<file path="src/rtl/mem_arbiter_pkg.sv">
// Shared types for the fetch/data memory-port arbiter: FSM states, grant ids, default widths.
package mem_arb_pkg;

  localparam int DEF_ADDR_W  = 32;
  localparam int DEF_DATA_W  = 32;
  localparam int DEF_TIMEOUT = 255;

  typedef enum logic [1:0] {
    IDLE    = 2'd0,
    BUSY_IF = 2'd1,
    BUSY_D  = 2'd2,
    RESP    = 2'd3
  } state_t;

  typedef enum logic {
    GNT_IF = 1'b0,
    GNT_D  = 1'b1
  } gnt_t;

endpackage

</file>
<file path="src/rtl/mem_arbiter_if.sv">
// Requester, memory and status signals of the arbiter; master = arbiter side, slave = environment side.
interface mem_arbiter_if #(
  parameter int ADDR_W = mem_arb_pkg::DEF_ADDR_W,
  parameter int DATA_W = mem_arb_pkg::DEF_DATA_W
);
  logic                iIF_Req;
  logic [ADDR_W-1:0]   iIF_Addr;
  logic                oIF_Rdy;
  logic [DATA_W-1:0]   oIF_Data;

  logic                iD_Req;
  logic                iD_We;
  logic [ADDR_W-1:0]   iD_Addr;
  logic [DATA_W-1:0]   iD_WData;
  logic [DATA_W/8-1:0] iD_Be;
  logic                oD_Rdy;
  logic [DATA_W-1:0]   oD_RData;

  logic                oMem_Req;
  logic                oMem_We;
  logic [ADDR_W-1:0]   oMem_Addr;
  logic [DATA_W-1:0]   oMem_WData;
  logic [DATA_W/8-1:0] oMem_Be;
  logic                iMem_Rdy;
  logic [DATA_W-1:0]   iMem_RData;

  logic                oBusy;
  logic                oErr;

  modport master (
    input  iIF_Req, iIF_Addr, iD_Req, iD_We, iD_Addr, iD_WData, iD_Be, iMem_Rdy, iMem_RData,
    output oIF_Rdy, oIF_Data, oD_Rdy, oD_RData, oMem_Req, oMem_We, oMem_Addr, oMem_WData,
           oMem_Be, oBusy, oErr
  );

  modport slave (
    output iIF_Req, iIF_Addr, iD_Req, iD_We, iD_Addr, iD_WData, iD_Be, iMem_Rdy, iMem_RData,
    input  oIF_Rdy, oIF_Data, oD_Rdy, oD_RData, oMem_Req, oMem_We, oMem_Addr, oMem_WData,
           oMem_Be, oBusy, oErr
  );
endinterface

</file>
<file path="src/rtl/mem_arbiter_rr_arb2.sv">
// rr_arb2: two-way round-robin pick, combinational (0 cycles); a lone requester always wins,
// a tie goes to the requester that was not granted last.
module rr_arb2
  import mem_arb_pkg::*;
(
  input  logic req_if,
  input  logic req_d,
  input  gnt_t last_gnt,
  output logic gnt_vld,
  output gnt_t gnt_id
);

  always_comb begin
    gnt_vld = req_if | req_d;
    gnt_id  = GNT_IF;
    if (req_if && req_d) begin
      gnt_id = (last_gnt == GNT_IF) ? GNT_D : GNT_IF;
    end else if (req_d) begin
      gnt_id = GNT_D;
    end
  end

endmodule

</file>
<file path="src/rtl/mem_arbiter.sv">
// mem_arbiter: shares one memory port between fetch and data, one access at a time, 3 cycles minimum;
// requesters hold Req until their Rdy pulse. MEM_ARB_TIMEOUT_EN bounds the memory wait to TIMEOUT cycles.
module mem_arbiter
  import mem_arb_pkg::*;
#(
  parameter int ADDR_W  = DEF_ADDR_W,
  parameter int DATA_W  = DEF_DATA_W,
  parameter int TIMEOUT = DEF_TIMEOUT
) (
  input  logic          iClk,
  input  logic          nRst,
  mem_arbiter_if.master bus
);
  localparam int BE_W = DATA_W / 8;

  if (((DATA_W % 8) != 0) || (TIMEOUT < 1)) begin : g_bad_cfg
    $error("mem_arbiter: DATA_W must be a multiple of 8 and TIMEOUT at least 1");
  end

  state_t              state;
  gnt_t                last_gnt;
  logic                gnt_vld;
  gnt_t                gnt_id;
  logic                req_if;
  logic                req_d;

  logic                mem_req;
  logic                mem_we;
  logic [ADDR_W-1:0]   mem_addr;
  logic [DATA_W-1:0]   mem_wdata;
  logic [BE_W-1:0]     mem_be;
  logic                if_rdy;
  logic                d_rdy;
  logic [DATA_W-1:0]   if_data;
  logic [DATA_W-1:0]   d_rdata;

`ifdef MEM_ARB_TIMEOUT_EN
  localparam int CNT_W = $clog2(TIMEOUT + 1);
  logic [CNT_W-1:0]    wait_cnt;
  logic                err_q;
`endif

  // A requester still showing its Rdy is finishing, not asking again.
  assign req_if = bus.iIF_Req & ~if_rdy;
  assign req_d  = bus.iD_Req  & ~d_rdy;

  rr_arb2 u_rr_arb2 (
    .req_if   (req_if),
    .req_d    (req_d),
    .last_gnt (last_gnt),
    .gnt_vld  (gnt_vld),
    .gnt_id   (gnt_id)
  );

  always_ff @(posedge iClk or negedge nRst) begin
    if (!nRst) begin
      state     <= IDLE;
      last_gnt  <= GNT_IF;
      mem_req   <= 1'b0;
      mem_we    <= 1'b0;
      mem_addr  <= '0;
      mem_wdata <= '0;
      mem_be    <= '0;
      if_rdy    <= 1'b0;
      d_rdy     <= 1'b0;
      if_data   <= '0;
      d_rdata   <= '0;
`ifdef MEM_ARB_TIMEOUT_EN
      wait_cnt  <= '0;
      err_q     <= 1'b0;
`endif
    end else begin
      if_rdy <= 1'b0;
      d_rdy  <= 1'b0;
`ifdef MEM_ARB_TIMEOUT_EN
      err_q  <= 1'b0;
`endif
      case (state)
        IDLE: begin
          if (gnt_vld) begin
            mem_req  <= 1'b1;
            last_gnt <= gnt_id;
`ifdef MEM_ARB_TIMEOUT_EN
            wait_cnt <= '0;
`endif
            if (gnt_id == GNT_IF) begin
              mem_we    <= 1'b0;
              mem_addr  <= bus.iIF_Addr;
              mem_wdata <= '0;
              mem_be    <= '1;
              state     <= BUSY_IF;
            end else begin
              mem_we    <= bus.iD_We;
              mem_addr  <= bus.iD_Addr;
              mem_wdata <= bus.iD_WData;
              mem_be    <= bus.iD_We ? bus.iD_Be : '1;
              state     <= BUSY_D;
            end
          end
        end
        BUSY_IF, BUSY_D: begin
          // Completion beats a timeout landing on the same edge.
          if (bus.iMem_Rdy) begin
            mem_req <= 1'b0;
            state   <= RESP;
            if (state == BUSY_IF) begin
              if_rdy  <= 1'b1;
              if_data <= bus.iMem_RData;
            end else begin
              d_rdy <= 1'b1;
              if (!mem_we) d_rdata <= bus.iMem_RData;
            end
          end
`ifdef MEM_ARB_TIMEOUT_EN
          else if (wait_cnt == CNT_W'(TIMEOUT - 1)) begin
            mem_req <= 1'b0;
            state   <= RESP;
            err_q   <= 1'b1;
            if (state == BUSY_IF) if_rdy <= 1'b1;
            else                  d_rdy  <= 1'b1;
          end else begin
            wait_cnt <= wait_cnt + 1'b1;
          end
`endif
        end
        RESP:    state <= IDLE;
        default: state <= IDLE;
      endcase
    end
  end

  assign bus.oMem_Req   = mem_req;
  assign bus.oMem_We    = mem_we;
  assign bus.oMem_Addr  = mem_addr;
  assign bus.oMem_WData = mem_wdata;
  assign bus.oMem_Be    = mem_be;
  assign bus.oIF_Rdy    = if_rdy;
  assign bus.oIF_Data   = if_data;
  assign bus.oD_Rdy     = d_rdy;
  assign bus.oD_RData   = d_rdata;
  assign bus.oBusy      = (state != IDLE);
`ifdef MEM_ARB_TIMEOUT_EN
  assign bus.oErr       = err_q;
`else
  assign bus.oErr       = 1'b0;
`endif

endmodule

</file>
<file path="src/flat_wrapper.sv">
// flat-port wrapper written by rule: the top's interface ports become plain ports
module mem_arbiter_flat import mem_arb_pkg::*;
#(
  parameter int ADDR_W  = DEF_ADDR_W,
  parameter int DATA_W  = DEF_DATA_W,
  parameter int TIMEOUT = DEF_TIMEOUT
)
  (iClk, nRst, bus_iIF_Req, bus_iIF_Addr, bus_iD_Req, bus_iD_We, bus_iD_Addr, bus_iD_WData, bus_iD_Be, bus_iMem_Rdy, bus_iMem_RData, bus_oIF_Rdy, bus_oIF_Data, bus_oD_Rdy, bus_oD_RData, bus_oMem_Req, bus_oMem_We, bus_oMem_Addr, bus_oMem_WData, bus_oMem_Be, bus_oBusy, bus_oErr);
  mem_arbiter_if #(.ADDR_W(ADDR_W), .DATA_W(DATA_W)) bus_i ();
  input  logic iClk;
  input  logic nRst;
  input wire logic [$bits(bus_i.iIF_Req)-1:0] bus_iIF_Req;
  input wire logic [$bits(bus_i.iIF_Addr)-1:0] bus_iIF_Addr;
  input wire logic [$bits(bus_i.iD_Req)-1:0] bus_iD_Req;
  input wire logic [$bits(bus_i.iD_We)-1:0] bus_iD_We;
  input wire logic [$bits(bus_i.iD_Addr)-1:0] bus_iD_Addr;
  input wire logic [$bits(bus_i.iD_WData)-1:0] bus_iD_WData;
  input wire logic [$bits(bus_i.iD_Be)-1:0] bus_iD_Be;
  input wire logic [$bits(bus_i.iMem_Rdy)-1:0] bus_iMem_Rdy;
  input wire logic [$bits(bus_i.iMem_RData)-1:0] bus_iMem_RData;
  output wire logic [$bits(bus_i.oIF_Rdy)-1:0] bus_oIF_Rdy;
  output wire logic [$bits(bus_i.oIF_Data)-1:0] bus_oIF_Data;
  output wire logic [$bits(bus_i.oD_Rdy)-1:0] bus_oD_Rdy;
  output wire logic [$bits(bus_i.oD_RData)-1:0] bus_oD_RData;
  output wire logic [$bits(bus_i.oMem_Req)-1:0] bus_oMem_Req;
  output wire logic [$bits(bus_i.oMem_We)-1:0] bus_oMem_We;
  output wire logic [$bits(bus_i.oMem_Addr)-1:0] bus_oMem_Addr;
  output wire logic [$bits(bus_i.oMem_WData)-1:0] bus_oMem_WData;
  output wire logic [$bits(bus_i.oMem_Be)-1:0] bus_oMem_Be;
  output wire logic [$bits(bus_i.oBusy)-1:0] bus_oBusy;
  output wire logic [$bits(bus_i.oErr)-1:0] bus_oErr;
  assign bus_i.iIF_Req = bus_iIF_Req;
  assign bus_i.iIF_Addr = bus_iIF_Addr;
  assign bus_i.iD_Req = bus_iD_Req;
  assign bus_i.iD_We = bus_iD_We;
  assign bus_i.iD_Addr = bus_iD_Addr;
  assign bus_i.iD_WData = bus_iD_WData;
  assign bus_i.iD_Be = bus_iD_Be;
  assign bus_i.iMem_Rdy = bus_iMem_Rdy;
  assign bus_i.iMem_RData = bus_iMem_RData;
  assign bus_oIF_Rdy = bus_i.oIF_Rdy;
  assign bus_oIF_Data = bus_i.oIF_Data;
  assign bus_oD_Rdy = bus_i.oD_Rdy;
  assign bus_oD_RData = bus_i.oD_RData;
  assign bus_oMem_Req = bus_i.oMem_Req;
  assign bus_oMem_We = bus_i.oMem_We;
  assign bus_oMem_Addr = bus_i.oMem_Addr;
  assign bus_oMem_WData = bus_i.oMem_WData;
  assign bus_oMem_Be = bus_i.oMem_Be;
  assign bus_oBusy = bus_i.oBusy;
  assign bus_oErr = bus_i.oErr;
  mem_arbiter #(.ADDR_W(ADDR_W), .DATA_W(DATA_W), .TIMEOUT(TIMEOUT)) u_core (.iClk(iClk), .nRst(nRst), .bus(bus_i));
endmodule
</file>
<file path="config.mk">
export PLATFORM = asap7
export DESIGN_NAME = mem_arbiter_flat
export DESIGN_NICKNAME = d
export VERILOG_FILES = /design/src/rtl/mem_arbiter_pkg.sv /design/src/rtl/mem_arbiter_if.sv /design/src/rtl/mem_arbiter_rr_arb2.sv /design/src/rtl/mem_arbiter.sv /design/src/flat_wrapper.sv
export SDC_FILE = /design/constraint.sdc
export NUM_CORES = 1
export LEC_CHECK = 0
export ABC_AREA = 1
export BUFFER_PORTS_ARGS = -buffer_cell BUFx2_ASAP7_75t_R
export CAP_MARGIN = 20
export CORE_ASPECT_RATIO = 0.5
export CORE_UTILIZATION = 30
export CORNER = TC
export DETAILED_ROUTE_END_ITERATION = 10
export SYNTH_ARGS = -nofsm -noshare
export SYNTH_HDL_FRONTEND = slang
export SYNTH_HIERARCHICAL = 1
export SYNTH_MINIMUM_KEEP_SIZE = 0
export SYNTH_SLANG_ARGS = --single-unit
export TNS_END_PERCENT = 1
</file>
<file path="constraint.sdc">
# times in ps, capacitances in fF
create_clock -name iClk -period 520 [get_ports iClk]
set_clock_uncertainty 10 [all_clocks]
set_input_delay 52 -clock iClk [delete_from_list [all_inputs] [get_ports iClk]]
set_output_delay 52 -clock iClk [all_outputs]
set_load 2 [all_outputs]
</file>
After elaboration in Yosys (flattened, before gate mapping)
Cells that the tools add are included.

cells by class
  bitwise operators = 7
  equality and inequality tests = 5
  reduce and logical (&&, ||, !) cells = 10
  muxes and demuxes = 21

operator list
  cell                                                   number
  2-to-1 mux 32 bit                                      2
  2-to-1 mux 1 bit                                       12
  2-to-1 mux 4 bit                                       2
  2-to-1 mux 2 bit                                       3
  case mux 2 bit (3 select lines)                        1
  AND reduction 3 bit                                    2
  == test 2 bit, second input constant                   2
  NOT 1 bit                                              4
  AND reduction 2 bit                                    2
  AND reduction 4 bit                                    1
  nonzero test 2 bit                                     2
  bitwise AND 1 bit                                      2
  == test 2 x 1 -> 1 bit, second input constant          1
  zero test 2 bit                                        1
  inequality test 2 x 1 -> 1 bit, second input constant  1
  inequality test 2 bit, second input constant           1
  case mux 1 bit (2 select lines)                        1
  OR reduction 2 bit                                     1
  logical AND 1 bit                                      1
  bitwise OR 1 bit                                       1

storage, ports and cells
  input bits = 138
  register bits after elaboration = 139
  word-level logic and storage cells = 54
  output and inout port bits = 138

Depth between registers and ports, before layout
  depth in word-level cells = 7
  gate-level depth with buffers = 8
  gate-level depth less buffers = 7

By module
The synthesis kept the hierarchy.

modules (own cells, without submodules)
  module       seq. area each (µm²)  cells an instance  area an instance (µm²)  instances
  mem_arbiter  52.692                787                107.046                 1
  rr_arb2      0.000                 3                  0.262                   1

Worst setup path after synthesis
Ideal clock, no wire load.

  kind = register to register
  start = register u_core.d_rdy, in the netlist u_core/bus.oD_Rdy
  end = register u_core.mem_addr[22], in the netlist u_core/bus.oMem_Addr[22]
  library setup time = 24.0 ps
  cell stages (with the launch flop) = 9
  arrival time = 237.1 ps
  required time = 486.0 ps
  setup slack = 248.9 ps
  period minus slack after synthesis = 271.1 ps
  buffers on the path = 3
  cell sequence = DFFASRHQNx1 -> AND2x2 -> INVx2 -> AOI21x1 -> BUFx2 -> BUFx2 -> BUFx2 -> AO21x1 -> AOI21x1

on the way
  word-level cells in the longest chain between the ends = 5
  elaborated cells between the ends (all ways) = 8
  those cells by class = mux: 3; bitwise: 3; reduce/logical: 2

ends and longest elaborated chain
  what                                                   RTL line                                              RTL
  start, declared                                        mem_arbiter.sv:33                                     logic d_rdy;
  start signal, assigned                                 mem_arbiter.sv:65                                     d_rdy <= 1'b0;
  start signal, assigned                                 mem_arbiter.sv:74                                     d_rdy <= 1'b0;
  start signal, assigned                                 mem_arbiter.sv:110                                    d_rdy <= 1'b1;
  NOT 1 bit *                                            mem_arbiter.sv:45                                     assign req_d = bus.iD_Req & ~d_rdy;
  bitwise AND 1 bit *                                    mem_arbiter.sv:45
  via u_core.req_d                                       mem_arbiter.sv:25                                     logic req_d;
  2-to-1 mux 1 bit or logical AND 1 bit (tied branches)  mem_arbiter_rr_arb2.sv:18, mem_arbiter_rr_arb2.sv:16
  2-to-1 mux 1 bit *                                     mem_arbiter_rr_arb2.sv:16                             if (req_if && req_d) begin
  via u_core.gnt_id                                      mem_arbiter.sv:23                                     gnt_t gnt_id;
  2-to-1 mux 32 bit *                                    mem_arbiter.sv:86                                     if (gnt_id == GNT_IF) begin
  end signal, assigned                                   mem_arbiter.sv:88                                     mem_addr <= bus.iIF_Addr;
  end signal, assigned                                   mem_arbiter.sv:94                                     mem_addr <= bus.iD_Addr;
  end, declared                                          mem_arbiter.sv:29                                     logic [ADDR_W-1:0] mem_addr;

Mark *: on every way through the listed nets, which the timed path passes. The rest lies on a longest branch.
A chain may end at the register's enable or synchronous reset.

Worst setup path in the final report
  start = register u_core.d_rdy, in the netlist u_core/bus.oD_Rdy
  end = register u_core.mem_wdata[3], in the netlist u_core/bus.oMem_WData[3]

on the way
  elaborated cells between the ends (all ways) = 8
  those cells by class = mux: 3; bitwise: 3; reduce/logical: 2

RTL lines
  what                                  RTL line                   RTL
  NOT 1 bit                             mem_arbiter.sv:45
  bitwise AND 1 bit                     mem_arbiter.sv:45
  via u_core.req_d                      mem_arbiter.sv:25
  bitwise OR 1 bit                      mem_arbiter_rr_arb2.sv:14  gnt_vld = req_if | req_d;
  via u_core.gnt_vld                    mem_arbiter.sv:22          logic gnt_vld;
  AND reduction 2 bit (no source line)  -
  end signal, assigned                  mem_arbiter.sv:95          mem_wdata <= bus.iD_WData;
  end, declared                         mem_arbiter.sv:30          logic [DATA_W-1:0] mem_wdata;

The timed path passes the listed nets, and every way through them passes these cells.

==> qor.yml <==
timing:
  slew_viol_final: 0
  relSlewSlack_pct: 34.2
  setup_violations: 0
  fin_crit_ps: 382
  finalHoldViolCount: 0
  fmax_mhz: 2620
  worst_slew_pin_slew_ps: 211
  hold_slack_ps: 0.951
  fin_crit_sh_pct: 73.4
  setup-tns-final_ps: 0
  grt_setup_unrepaired: "false"
synthesis:
  synthAdderAreaFrac_pct: 0
  synth_cell_type_count: 25
  synthFlopType: "DFFASRHQNx1"
  synth-async-reset-ratio_pct: 100
  yosysTopAreaCell: "DFFASRHQNx1"
  syn-instance-count: 790
  synth-simple-area-share_pct: 20.3
  yosys_register_bits: 139
  synthTopCellsByArea: "DFFASRHQNx1, INVx1, NOR2x1, OAI21x1, AOI21x1"
  post-synth-top-count-cell: "INVx1"
  synth_comb_area_leader: "simple AND/OR/NAND/NOR gates"
  syn_area_per_cell_um2: 0.136
  yosysTopAreaCellShare_pct: 49.1
  synth-compound-area-share_pct: 17.7
  yosys_warnings: 34
  synthXorXnorAreaFrac_pct: 0.299
  synth_common_cells: "INVx1, DFFASRHQNx1, NOR2x1, NAND2x1, OAI21x1"
  netlist_area_um2: 107
  synth_seq_area_share_pct: 49.1
power:
  ir_drop_v: 0.00416
  cellPowerDensity_nw_per_um2: 12200
  pwr-share-comb_pct: 46.1
  p_sw_share_pct: 39.7
  clockPowerShare_pct: 22.7
  power.leakage_nw: 103
  p_switching_w: 0.000739
  power_frac_seq_pct: 31.2
  p_int_w: 0.00112
  finalPower_w: 0.00186
die:
  fp.dieH_um: 15.4
  start_util_pct: 30.4
  core_um2: 353
  dieArea_um2: 442
  num_rows: 49
  chipWidth_um: 28.7
  pin_count: 276
route:
  drtPass1Iterations: 4
  wl_m3_um: 1480
  wirelength_m2_um: 818
  routed_via_density: 5.70
  vias: 8398
  m4_length_um: 139
  totalWireLength_um: 2670
  antenna_left: 0
  drt_iter0_drc: 179
  drc_errors: 0
  wire_per_inst_um: 1.81
placed_design:
  hpwl_um: 2000
  dp_cells: 1289
  portBuffers: 274
  gp_routability_congestion: 0.569
global_route:
  grt.total_usage_pct: 7.45
  grt_overflow_total: 0
  grt_pass1_wl_um: 4150
  grt_pass1_vias: 8676
  grt_max_degree: 78
setup_path:
  arrival_ps: 438
  cp_num_buf_inv: 2
  cp-end-kind: "register"
  timing.rr.start: "u_core/bus.oD_Rdy"
  crit_path_start_kind: "register"
  crit_slowest_cell: "NAND2x2"
  cp_data_required_time_ps: 576
  cp-startpoint: "u_core/bus.oD_Rdy"
  cp_top_family: "simple AND/OR/NAND/NOR gates"
  criticalPathCategory: "reg2reg"
  crit_chain: "AND2x2 > OR2x2 > INVx1 > NOR2x2 > BUFx6f > NAND2x2 > OAI21x1"
  slowest_delay_ps: 118
  worstPathMaxFanout: 67
layout:
  area_delta_synth_final_pct: 42.2
  stdcell_count: 1473
  drive_gt1_share_pct: 35.7
  nets: 1475
  n_antenna_cell: 0
worst_hold_path:
  hold_class: "in2async"
clocking:
  clk_pin_slew_worst_paths_ps: 13
  postCtsSetupRepairBufs: 0
  cts_root_buf: "BUFx8"
  insertion_delay_ps: 78
  cts_sinks: 139
  clockBufferDepth: 2
  numCtsBuffers: 17
  cts_tree: "done"
  cts_htree_levels: 4
job:
  drv_cap: 0
status:
  status: "finished, final reports clean"
[cell usage in the layout, fill, tap and decap left out, drive strengths merged]
cell type	instances
TIELO	1
NAND2	74
DFFASRHQN	139
OR3	1
TIEHI	139
XNOR2	1
BUF	460
NOR2	100
OAI21	72
OR2	1
AOI21	65
AND3	5
INV	220
NAND3	2
OA21	1
XOR2	1
NOR3	33
AND2	2
AO21	33
[cells by family (layout without fill, tap and decap cells)]
group,count (synthesis),in the layout
other,2,140
flip-flops,139,139
XOR/XNOR,2,2
buffers and inverters,258,680
AO/OA/AOI/OAI,171,171
AND/OR/NAND/NOR,218,218
[path summary, 6_finish.rpt]
path	to	slack, ps	cells after the start
min	u_core/bus.oMem_Addr[1]	1	2
max reg2reg	u_core/bus.oMem_WData[3]	138	7
max in group asynchronous	u_core/bus.oIF_Data[21]	347	3
max	u_core/bus.oMem_WData[3]	138	7
min reg2reg	u_core/bus.oIF_Data[20]	46	1
min in group iClk	u_core/bus.oMem_WData[5]	2	4
[state kept, by name, indices dropped and copies added, names as in the netlist]
signal / count
u_core/bus.oMem_Req: 1
u_core/state: 2
u_core/bus.oD_RData: 32
u_core/bus.oMem_Be: 4
u_core/bus.oD_Rdy: 1
u_core/bus.oMem_We: 1
u_core/last_gnt: 1
u_core/bus.oMem_WData: 32
u_core/bus.oMem_Addr: 32
u_core/bus.oIF_Rdy: 1
u_core/bus.oIF_Data: 32
[power groups by stage]
stage	Sequential (W)	Combinational, W	Clock [W]
after floorplan	0.000572	0.000618	0
after global placement	0.000585	0.000825	0
after detailed placement	0.000587	0.000833	0
after CTS	0.000581	0.000864	0.000427
after global routing	0.000588	0.000907	0.000438
final	0.000580	0.000858	0.000421
[metrics by stage]
stage | utilization (%) | setup WS [ps] | instance area [um2]
finish | 43.2 | 138 | 153
global route | 43.2 | 123 | 153
CTS | 43.0 | 135 | 152
detailed placement | 38.0 | 131 | 134
global placement | 38.0 | 135 | 134
floorplan | - | 249 | 113
[area by class of cell]
type	instances	area, um2
Sequential cell	139	52.7
Multi-Input combinational cell	391	41.1
Tap cell	123	3.59
Fill cell	1770	200
Tie cell	140	6.12
Clock inverter	8	0.642
Timing Repair Buffer	436	32.5
Inverter	212	9.35
Clock buffer	24	6.62
[routing by layer]
metal | part of all wire (%) | vias to the layer above | GRT usage [%]
M1 | - | 3287 | -
M2 | 31 | 4407 | 12.9
M3 | 56 | 421 | 17.6
M4 | 5.2 | 283 | 2.06
M5 | 8.5 | 0 | 3.57
M6 | 0 | 0 | 0
M7 | 0 | - | 0
[repair_timing]
action / in CTS / in global routing
resized for setup: 0 / 0
hold buffers: 144 / 7
endpoints found under the hold margin: 142 / 5
(Power assumes the default switching activity.)
